`config.mk`:
```
export PLATFORM = asap7
export DESIGN_NAME = mips32_fetch_queue
export DESIGN_NICKNAME = d
export VERILOG_FILES = /design/src/rtl/mips32_fetch_queue.sv
export SDC_FILE = /design/constraint.sdc
export NUM_CORES = 1
export LEC_CHECK = 0
export ABC_AREA = 1
export BUFFER_PORTS_ARGS = -buffer_cell BUFx2_ASAP7_75t_R
export CORE_ASPECT_RATIO = 1.1
export CORE_MARGIN = 1
export CORE_UTILIZATION = 53
export CORNER = BC
export CTS_BUF_LIST = BUFx4_ASAP7_75t_R
export CTS_CLUSTER_SIZE = 24
export DETAILED_ROUTE_END_ITERATION = 10
export PLACE_DENSITY_LB_ADDON = 0.12
export SYNTH_ARGS = -nofsm -noshare
export SYNTH_HDL_FRONTEND = slang
export SYNTH_SLANG_ARGS = --single-unit
export TNS_END_PERCENT = 50
```
`constraint.sdc`:
```
# times in ps, capacitances in fF
create_clock -name clk1 -period 490 [get_ports clk1]
set_input_delay 73.5 -clock clk1 [delete_from_list [all_inputs] [get_ports clk1]]
set_output_delay 73.5 -clock clk1 [all_outputs]
set_load 1 [all_outputs]
```
`src/rtl/mips32_fetch_queue.sv`:
```
// Instruction-fetch front end: one-outstanding-request imem port feeding a
// small first-word-fall-through queue of (IR, NPC) pairs, flushed by branch redirects.
module mips32_fetch_queue #(
    parameter int DEPTH    = 4,
    parameter int AW       = 10,
    parameter int RESET_PC = 0
) (
    input  logic                       clk1,
    input  logic                       rst_n,
    output logic                       imem_req,
    output logic [AW-1:0]              imem_addr,
    input  logic                       imem_ack,
    input  logic [31:0]                imem_rdata,
    input  logic                       redirect,
    input  logic [AW-1:0]              redirect_pc,
    input  logic                       halt,
    output logic                       out_valid,
    input  logic                       out_ready,
    output logic [31:0]                out_ir,
    output logic [31:0]                out_npc,
    output logic [$clog2(DEPTH+1)-1:0] count
);
    localparam int PW = $clog2(DEPTH);
    localparam int CW = $clog2(DEPTH+1);

    typedef enum logic [1:0] {IDLE, REQ, DROP} state_t;

    state_t          state, state_next;
    logic [AW-1:0]   fetch_pc, drop_addr;
    logic [31:0]     ir_mem  [DEPTH];
    logic [AW-1:0]   npc_mem [DEPTH];
    logic [PW-1:0]   wr_ptr, rd_ptr;
    logic [CW-1:0]   count_q, count_next;
    logic            push, pop, issue_ok;

    // A redirect kills any response arriving in its own cycle.
    assign push = (state == REQ) && imem_ack && !redirect;
    assign pop  = out_valid && out_ready;

    always_comb begin
        count_next = redirect ? '0 : CW'(count_q + CW'(push) - CW'(pop));
        issue_ok   = !halt && (count_next < CW'(DEPTH));
    end

    always_ff @(posedge clk1 or negedge rst_n) begin
        if (!rst_n) state <= IDLE;
        else        state <= state_next;
    end

    always_comb begin
        state_next = state;
        case (state)
            IDLE: if (issue_ok) state_next = REQ;
            REQ: begin
                if (imem_ack)      state_next = issue_ok ? REQ : IDLE;
                else if (redirect) state_next = DROP;
            end
            DROP: if (imem_ack) state_next = issue_ok ? REQ : IDLE;
            default: state_next = IDLE;
        endcase
    end

    // In DROP the old address stays on the bus while fetch_pc already holds the target.
    always_comb begin
        imem_req  = (state != IDLE);
        imem_addr = (state == DROP) ? drop_addr : fetch_pc;
    end

    always_ff @(posedge clk1 or negedge rst_n) begin
        if (!rst_n) begin
            fetch_pc  <= AW'(RESET_PC);
            drop_addr <= AW'(RESET_PC);
            wr_ptr    <= '0;
            rd_ptr    <= '0;
            count_q   <= '0;
        end else begin
            count_q <= count_next;
            if (state == REQ && redirect && !imem_ack) drop_addr <= fetch_pc;
            if (redirect) begin
                fetch_pc <= redirect_pc;
                wr_ptr   <= '0;
                rd_ptr   <= '0;
            end else begin
                if (push) begin
                    fetch_pc <= fetch_pc + AW'(1);
                    wr_ptr   <= wr_ptr + PW'(1);
                end
                if (pop) rd_ptr <= rd_ptr + PW'(1);
            end
        end
    end

    always_ff @(posedge clk1) begin
        if (push) begin
            ir_mem[wr_ptr]  <= imem_rdata;
            npc_mem[wr_ptr] <= fetch_pc + AW'(1);
        end
    end

    assign out_valid = (count_q != '0);
    assign count     = count_q;
    assign out_ir    = out_valid ? ir_mem[rd_ptr] : 32'h0;
    assign out_npc   = out_valid ? {{(32-AW){1'b0}}, npc_mem[rd_ptr]} : 32'h0;

endmodule

```
`asap7_excerpts/config.mk`:
```
# From asap7/config.mk (excerpt)
# A value set with ?= is a default, which the design's own settings replace.
export DONT_USE_CELLS          = *x1p*_ASAP7* *xp*_ASAP7*
export DONT_USE_CELLS          += SDF* ICG*
export MIN_ROUTING_LAYER       ?= M2
export MIN_CLK_ROUTING_LAYER   ?= M4
export MAX_ROUTING_LAYER       ?= M7
```
`asap7_excerpts/tech.lef`:
```
# From asap7/lef/asap7_tech_1x_201209.lef (excerpt)
LAYER M2
  TYPE ROUTING ;
  DIRECTION HORIZONTAL ;
  WIDTH 0.018 ;
  PITCH 0.045 0.036 ;
END M2
LAYER M3
  TYPE ROUTING ;
  DIRECTION VERTICAL ;
  PITCH 0.036 ;
  WIDTH 0.018 ;
END M3
LAYER M4
  TYPE ROUTING ;
  DIRECTION HORIZONTAL ;
  PITCH 0.048 ;
  WIDTH 0.024 ;
END M4
LAYER M5
  TYPE ROUTING ;
  DIRECTION VERTICAL ;
  PITCH 0.048 ;
  WIDTH 0.024 ;
END M5
LAYER M6
  TYPE ROUTING ;
  DIRECTION HORIZONTAL ;
  PITCH 0.064 ;
  WIDTH 0.032 ;
END M6
LAYER M7
  TYPE ROUTING ;
  DIRECTION VERTICAL ;
  PITCH 0.064 ;
  WIDTH 0.032 ;
  TYPE ROUTING ;
  DIRECTION VERTICAL ;
END M7
# From asap7/lef/asap7sc7p5t_28_R_1x_220121a.lef (excerpt)
SITE asap7sc7p5t
  CLASS CORE ;
  SIZE 0.054 BY 0.270 ;
END asap7sc7p5t
```
`asap7_excerpts/setRC.tcl`:
```
# From asap7/setRC.tcl (excerpt)
# Resistance in kohm and capacitance in fF, per um of wire. Final timing uses extracted values instead.
set_layer_rc -layer M2 -resistance 4.62311E-02 -capacitance 1.84542E-01
set_layer_rc -layer M3 -resistance 3.63251E-02 -capacitance 1.53955E-01
set_layer_rc -layer M4 -resistance 2.03083E-02 -capacitance 1.89434E-01
set_layer_rc -layer M5 -resistance 1.93005E-02 -capacitance 1.71593E-01
set_layer_rc -layer M6 -resistance 1.18619E-02 -capacitance 1.76146E-01
set_layer_rc -layer M7 -resistance 1.25311E-02 -capacitance 1.47030E-01
set_wire_rc -signal -resistance 3.23151E-02 -capacitance 1.73323E-01
set_wire_rc -clock -resistance 5.13971E-02 -capacitance 1.44549E-01
```
`asap7_excerpts/cells.lib`:
```
/* Excerpt of the cell library that the flow read, with its values unchanged. It holds, for a
   selection of cell families, the type with the most total area after synthesis. It also covers
   part of the worst setup path after synthesis. Delay tables are given for some arcs of that path.
   Where several tables fit an arc's edges, the slowest sets its delay; tables that set no delay on
   this path are left out. All files have the units and conditions of the first. Other cells,
   attributes and tables are omitted. */
/* asap7/lib/NLDM/asap7sc7p5t_AO_RVT_FF_nldm_211120.lib.gz */
library (asap7sc7p5t_AO_RVT_FF_nldm_211120) {
  delay_model : table_lookup;
  capacitive_load_unit (1,ff);
  leakage_power_unit : "1pW";
  time_unit : "1ps";
  voltage_unit : "1V";
  nom_temperature : 0;
  nom_voltage : 0.77;
  operating_conditions (PVT_0P77V_0C) {
    process : 1;
    temperature : 0;
    voltage : 0.77;
  }
  cell (AO21x1_ASAP7_75t_R) {
    area : 0.08748;
    leakage_power () {
      value : 82.0151;
    }
    pin (Y) {
      direction : output;
      function : "(A1 * A2) + (B)";
    }
    pin (A1) {
      direction : input;
      capacitance : 0.620008;
    }
    pin (A2) {
      direction : input;
      capacitance : 0.634173;
    }
    pin (B) {
      direction : input;
      capacitance : 0.634463;
    }
  }
}
/* asap7/lib/NLDM/asap7sc7p5t_INVBUF_RVT_FF_nldm_220122.lib.gz */
library (asap7sc7p5t_INVBUF_RVT_FF_nldm_211120) {
  lu_table_template (delay_template_7x7_x1) {
    variable_1 : input_net_transition;
    variable_2 : total_output_net_capacitance;
  }
  cell (BUFx2_ASAP7_75t_R) {
    area : 0.0729;
    leakage_power () {
      value : 86.9786;
    }
    pin (Y) {
      direction : output;
      function : "A";
    }
    pin (A) {
      direction : input;
      capacitance : 0.577042;
    }
  }
  cell (BUFx6f_ASAP7_75t_R) {
    area : 0.1458;
    pin (Y) {
      direction : output;
      function : "A";
      timing () {
        related_pin : "A";
        timing_sense : positive_unate;
        timing_type : combinational;
        cell_rise (delay_template_7x7_x1) {
          index_1 ("5, 10, 20, 40, 80, 160, 320");
          index_2 ("2.88, 5.76, 11.52, 23.04, 46.08, 92.16, 184.32");
          values ( \
            "11.1796, 12.8783, 15.8158, 21.211, 31.6714, 52.4367, 93.878", \
            "12.7552, 14.4453, 17.3573, 22.7503, 33.1754, 54.0266, 95.4381", \
            "15.2904, 17.0001, 19.9247, 25.3504, 35.7968, 56.5456, 97.9057", \
            "18.7636, 20.5212, 23.5191, 28.9429, 39.4394, 60.216, 101.649", \
            "23.2679, 25.1298, 28.2278, 33.6601, 44.03, 64.9119, 106.453", \
            "28.7549, 30.8306, 34.1025, 39.6278, 50.11, 70.8639, 112.367", \
            "34.8474, 37.2272, 40.9109, 46.8083, 57.3144, 77.7961, 119.399" \
          );
        }
      }
    }
    pin (A) {
      direction : input;
      capacitance : 1.33316;
    }
  }
}
/* asap7/lib/NLDM/asap7sc7p5t_SIMPLE_RVT_FF_nldm_211120.lib.gz */
library (asap7sc7p5t_SIMPLE_RVT_FF_nldm_250407) {
  lu_table_template (delay_template_7x7) {
    variable_1 : input_net_transition;
    variable_2 : total_output_net_capacitance;
  }
  cell (NOR2x1_ASAP7_75t_R) {
    area : 0.08748;
    cell_leakage_power : 45.8729;
    leakage_power () {
      value : 45.8729;
    }
    pin (Y) {
      direction : output;
      function : "(!A * !B)";
    }
    pin (A) {
      direction : input;
      capacitance : 1.08944;
    }
    pin (B) {
      direction : input;
      capacitance : 1.10419;
    }
  }
  cell (OR2x2_ASAP7_75t_R) {
    area : 0.08748;
    pin (Y) {
      direction : output;
      function : "(A) + (B)";
      timing () {
        related_pin : "B";
        timing_sense : positive_unate;
        timing_type : combinational;
        cell_fall (delay_template_7x7) {
          index_1 ("5, 10, 20, 40, 80, 160, 320");
          index_2 ("1.44, 2.88, 5.76, 11.52, 23.04, 46.08, 92.16");
          values ( \
            "16.225, 18.6723, 22.7741, 29.9902, 43.6245, 70.4818, 124.008", \
            "17.7157, 20.1673, 24.2669, 31.485, 45.1278, 71.9987, 125.53", \
            "20.7449, 23.1828, 27.2918, 34.5244, 48.1613, 75.0262, 128.562", \
            "25.3558, 27.8826, 32.067, 39.4018, 53.0628, 79.912, 133.431", \
            "31.7211, 34.3749, 38.662, 46.0449, 59.873, 86.7579, 140.292", \
            "40.5492, 43.4688, 47.965, 55.4839, 69.2089, 96.2105, 149.902", \
            "53.1257, 56.3535, 61.3534, 69.1992, 83.0302, 109.82, 163.451" \
          );
        }
      }
    }
    pin (A) {
      direction : input;
      capacitance : 0.574119;
    }
    pin (B) {
      direction : input;
      capacitance : 0.572042;
    }
  }
  cell (XNOR2x2_ASAP7_75t_R) {
    area : 0.16038;
    pin (Y) {
      direction : output;
      function : "(A * B) + (!A * !B)";
      timing () {
        related_pin : "B";
        timing_sense : negative_unate;
        timing_type : combinational;
        when : "!A";
        cell_fall (delay_template_7x7) {
          index_1 ("5, 10, 20, 40, 80, 160, 320");
          index_2 ("1.44, 2.88, 5.76, 11.52, 23.04, 46.08, 92.16");
          values ( \
            "24.56, 27.1547, 31.4057, 38.8004, 52.5193, 79.3931, 132.907", \
            "25.7601, 28.3497, 32.6001, 39.9901, 53.7281, 80.5736, 134.113", \
            "27.6704, 30.2613, 34.5213, 41.9206, 55.6373, 82.525, 136.033", \
            "30.3133, 32.8804, 37.1038, 44.4967, 58.2212, 85.0833, 138.608", \
            "34.0129, 36.5606, 40.8017, 48.1692, 61.8567, 88.7215, 142.259", \
            "38.8308, 41.4018, 45.6585, 53.0398, 66.7461, 93.5975, 147.034", \
            "44.7823, 47.3656, 51.6344, 59.0338, 72.7726, 99.6366, 153.142" \
          );
        }
      }
    }
    pin (A) {
      direction : input;
      capacitance : 1.08224;
    }
    pin (B) {
      direction : input;
      capacitance : 1.01434;
    }
  }
}
/* asap7/lib/NLDM/asap7sc7p5t_SEQ_RVT_FF_nldm_220123.lib */
library (asap7sc7p5t_SEQ_RVT_FF_nldm_220123) {
  cell (DFFHQNx1_ASAP7_75t_R) {
    area : 0.2916;
    leakage_power () {
      value : 150.698;
    }
    pin (QN) {
      direction : output;
      function : "IQN";
    }
    pin (CLK) {
      direction : input;
      capacitance : 0.52201;
    }
    pin (D) {
      direction : input;
      capacitance : 0.62135;
    }
    ff (IQN,IQNN) {
      clocked_on : "CLK";
      next_state : "!D";
    }
  }
}
```
# The excerpt's cells in the synthesized netlist
# lib_cell n area_um2
set synth_cell_usage {}
lappend synth_cell_usage {DFFHQNx1 168 48.989}
lappend synth_cell_usage {AO21x1 358 31.318}
lappend synth_cell_usage {NOR2x1 194 16.971}
lappend synth_cell_usage {BUFx2 78 5.686}
lappend synth_cell_usage {BUFx6f 11 1.604}
lappend synth_cell_usage {XNOR2x2 2 0.321}
lappend synth_cell_usage {OR2x2 3 0.262}
lappend synth_cell_usage {{types not in the excerpt (26)} 178 26.157}
lappend synth_cell_usage {{all cells} 992 131.307}

# Worst setup path after synthesis, arc by arc
# OpenSTA, ideal clock, no wires.
dict set report synth_path_start {
  path_kind {input -> register}
  input_arrival_ps 73.5
}
# lib_cell arc edge_in_out in_slew_ps load_cap_fF arc_delay_ps
set synth_path_arcs {}
lappend synth_path_arcs {INVx2 {A to Y} {fall to rise} 0.0 4.29 7.1}
lappend synth_path_arcs {AND3x1 {B to Y} {rise to rise} 13.2 1.33 20.5}
lappend synth_path_arcs {BUFx6f {A to Y} {rise to rise} 12.8 7.01 15.8}
lappend synth_path_arcs {XNOR2x2 {B to Y} {rise to fall} 10.5 1.65 26.2}
lappend synth_path_arcs {OR2x2 {B to Y} {fall to fall} 9.3 2.30 19.0}
lappend synth_path_arcs {FAx1 {CI to CON} {fall to rise} 10.5 1.69 20.3}
lappend synth_path_arcs {AO21x1 {A2 to Y} {rise to rise} 35.6 1.10 19.3}
lappend synth_path_arcs {NOR2x1 {B to Y} {rise to fall} 10.6 1.72 9.9}
lappend synth_path_arcs {NOR2x1 {B to Y} {fall to rise} 14.0 0.44 7.1}
lappend synth_path_arcs {AO32x1 {B2 to Y} {rise to rise} 8.7 0.62 17.0}
dict set report synth_capture {
  arrival_ps 235.7
  required_ps 475.1
  slack_ps 239.4
}

==> results.json <==
{
  "avgRoutedWirePerCell_um": 1.944,
  "critPathCaptureType": "output port",
  "p_per_area_nw_per_um2": 17130,
  "hold_buffers": 0,
  "final-setup-viol-count": 0,
  "io_pins": 127,
  "ys_seq_area_share_pct": 45.68,
  "total_power_mw": 2.418,
  "grt_max_degree": 77,
  "maxCapViolCount": 0,
  "worst_setup_path_start_kind": "register",
  "drt-initial-drc-count": 237,
  "p_switching_mw": 0.8375,
  "antenna-diode-count": 0,
  "finalMaxSlewViolations": 0,
  "cts_tree": "done",
  "worst_ir_drop_vdd_uv": 5099,
  "hp-class": "input pin to register",
  "placed_area_sq_um": 137.7,
  "place_ws_ps": 145.0,
  "die-area_sq_um": 314.8,
  "portBuffers": 104,
  "grt_setup_unrepaired": "false",
  "ant_nets": 0,
  "synth_area_leaders": "DFFHQNx1 (37%), AO21x1 (24%), NOR2x1 (13%)",
  "fin_nets": 1126,
  "drive_gt1_share_pct": 17.52,
  "status": "finished clean",
  "avgViaCountPerCell": 6.969,
  "routed_wl_mm": 2.352,
  "fin_ws_ps": 70.72,
  "grt_pass1_wl_mm": 3.768,
  "synth_cell_types": 33,
  "maxSlewHeadroom_pct": 43.23,
  "post_cts_resized": 0,
  "fin_crit_sh_pct": 85.57,
  "clk_latency_ps": 58,
  "drt_drc_violations_left": 0,
  "whs_ps": 24.36,
  "power_frac_seq_pct": 43.9,
  "clock_path_buffers": 2,
  "p_comb_share_pct": 42.5,
  "fin_area_sq_um": 141.1,
  "pwr-share-clk_pct": 13.6,
  "cts_setup_buffers": 0,
  "finClkSkew_ps": 4.866,
  "fin_crit_ps": 419.3,
  "finalHoldViolCount": 0,
  "critPathRequiredTime_ps": 417,
  "cts_htree_levels": 4,
  "numCtsBuffers": 17,
  "die_y_um": 18.51,
  "synth.avg_cell_area_sq_um": 0.1324,
  "tightest_slew_ps": 181.7,
  "core_area_sq_um": 242.3,
  "power.internal_mw": 1.580,
  "ys_warn_count": 1,
  "cp_max_fo": 57,
  "clk_pin_slew_ps": 24,
  "start_util_pct": 54.19,
  "fin_tns_setup_ps": 0,
  "rows": 60,
  "grt_overflow_total": 0,
  "synthCells": 992,
  "track_usage_pct": 9.091,
  "yosys-top-cells-count": "AO21x1 (358), NOR2x1 (194), DFFHQNx1 (168), BUFx2 (78), AOI21x1 (43)",
  "area_growth_pct": 7.495,
  "via_count": 8433,
  "arrival_ps": 346,
  "p_sw_share_pct": 34.64,
  "power.leakage_nw": 76.75,
  "hpwl_mm": 1.542,
  "crit_type": "register to output port",
  "clock-sinks": 197,
  "fmax_mhz": 2385,
  "ys.flop_type": "DFFHQNx1",
  "ys_ff_latch": 197,
  "fillers": 1369,
  "yosysMostFrequentCell": "AO21x1",
  "yosys.area.top_type": "DFFHQNx1",
  "die_w_um": 17.01,
  "async_reset_ff_share_pct": 14.72,
  "yosysTopAreaCellShare_pct": 37.31,
  "dr.pass1.iters": 4,
  "place_congestion": 0.5223,
  "synth_area_sq_um": 131.3,
  "grt_pass1_vias": 7899,
  "cts_root_buffer": "BUFx4"
}
==> routing by layer <==
layer	vias up	global-route usage, %	wire, um
M7	-	0	0
M6	0	0	0
M5	0	2.366	67
M4	81	2.886	192
M3	391	18.15	1130
M2	4528	21.16	962
M1	3433	-	-
==> per-stage QoR <==
stage | std cells | utilization, %
after floorplan | 1041 | -
after global placement | 1178 | 56.81
after global routing | 1210 | 58.25
final | 1210 | 58.25
after detailed placement | 1178 | 56.81
after CTS | 1210 | 58.25
==> layout by cell type (no fill, tap or decap), types with 2 or more instances in the layout <==
cell and instances:
TIELOx1 22, AND3x2 3, BUFx6f 6, BUFx3 7, INVx3 6, DFFASRHQNx1 29, AOI21x1 43, INVx2 7
AO221x1 4, CKINVDCx5p33 2, INVx1 21, BUFx4 17, OR2x2 3, BUFx2 104, NOR2x1 194, XOR2x2 7
AO21x1 358, AO22x1 4, AND3x1 4, NOR3x1 2, INVx4 2, AND2x2 8, OAI21x1 5, INVx5 2
XNOR2x2 2, TIEHIx1 29, DFFHQNx1 168, AO21x2 7, NAND2x1 8, INVx6 2, NAND3x1 3, OA21x2 4
==> sequential cells by signal (all words and copies together), names as in the netlist <==
| signal | flops |
|---|---|
| count | 3 |
| wr_ptr | 2 |
| state | 2 |
| ir_mem | 128 |
| fetch_pc | 10 |
| drop_addr | 10 |
| rd_ptr | 2 |
| npc_mem | 40 |
==> final cells by class <==
cell class	instances	area [sq um]	area share (%)
multi-input cells	666	61.62	43.65
repair buffers	117	9.069	6.425
tie cells	51	2.231	1.580
clock inverters	15	1.750	1.240
well taps	120	3.499	2.479
clock buffers	17	1.735	1.229
flip-flops and latches	197	59.98	42.50
inverters	27	1.268	0.8987
==> worst paths after layout <==
path | slack, ps | from | to | depth (start not counted)
max | 71 | rd_ptr[0] | out_npc[7] | 6
min in group asynchronous | 25 | rst_n | count[1] | 1
min reg2reg | 46 | npc_mem[2][9] | npc_mem[2][9] | 2
min | 24 | redirect_pc[0] | fetch_pc[0] | 2
max in group asynchronous | 439 | rst_n | fetch_pc[4] | 1
max reg2reg | 184 | count[0] | state[0] | 9
==> cell families (layout without fill, tap and decap cells) <==
logic type / Yosys count / count (layout) / share of synthesized area, %
AOI/OAI and AO/OA: 427 / 427 / 30.01
xor gates and xnor gates: 9 / 9 / 1.099
adders and majority gates: 2 / 2 / 0.2554
buffers and inverters: 127 / 176 / 7.362
DFF: 197 / 197 / 45.68
other: 2 / 51 / 0.06662
and+or+nand+nor: 228 / 228 / 15.52
==> power groups by stage <==
stage	Clock (mW)	Sequential, mW	Combinational [mW]
after floorplan	0	1.07	0.840
after global placement	0	1.09	1.03
after detailed placement	0	1.09	1.03
after CTS	0.334	1.06	1.04
after global routing	0.352	1.07	1.08
final	0.329	1.06	1.03
==> worst max-delay path: stages (launching register included) <==
cell,delay (ps)
DFFASRHQNx1,73
INVx2,72
BUFx6f,43
AO21x1,23
AO21x1,17
AOI21x1,11
BUFx2,20
(Power assumes the default switching activity.)
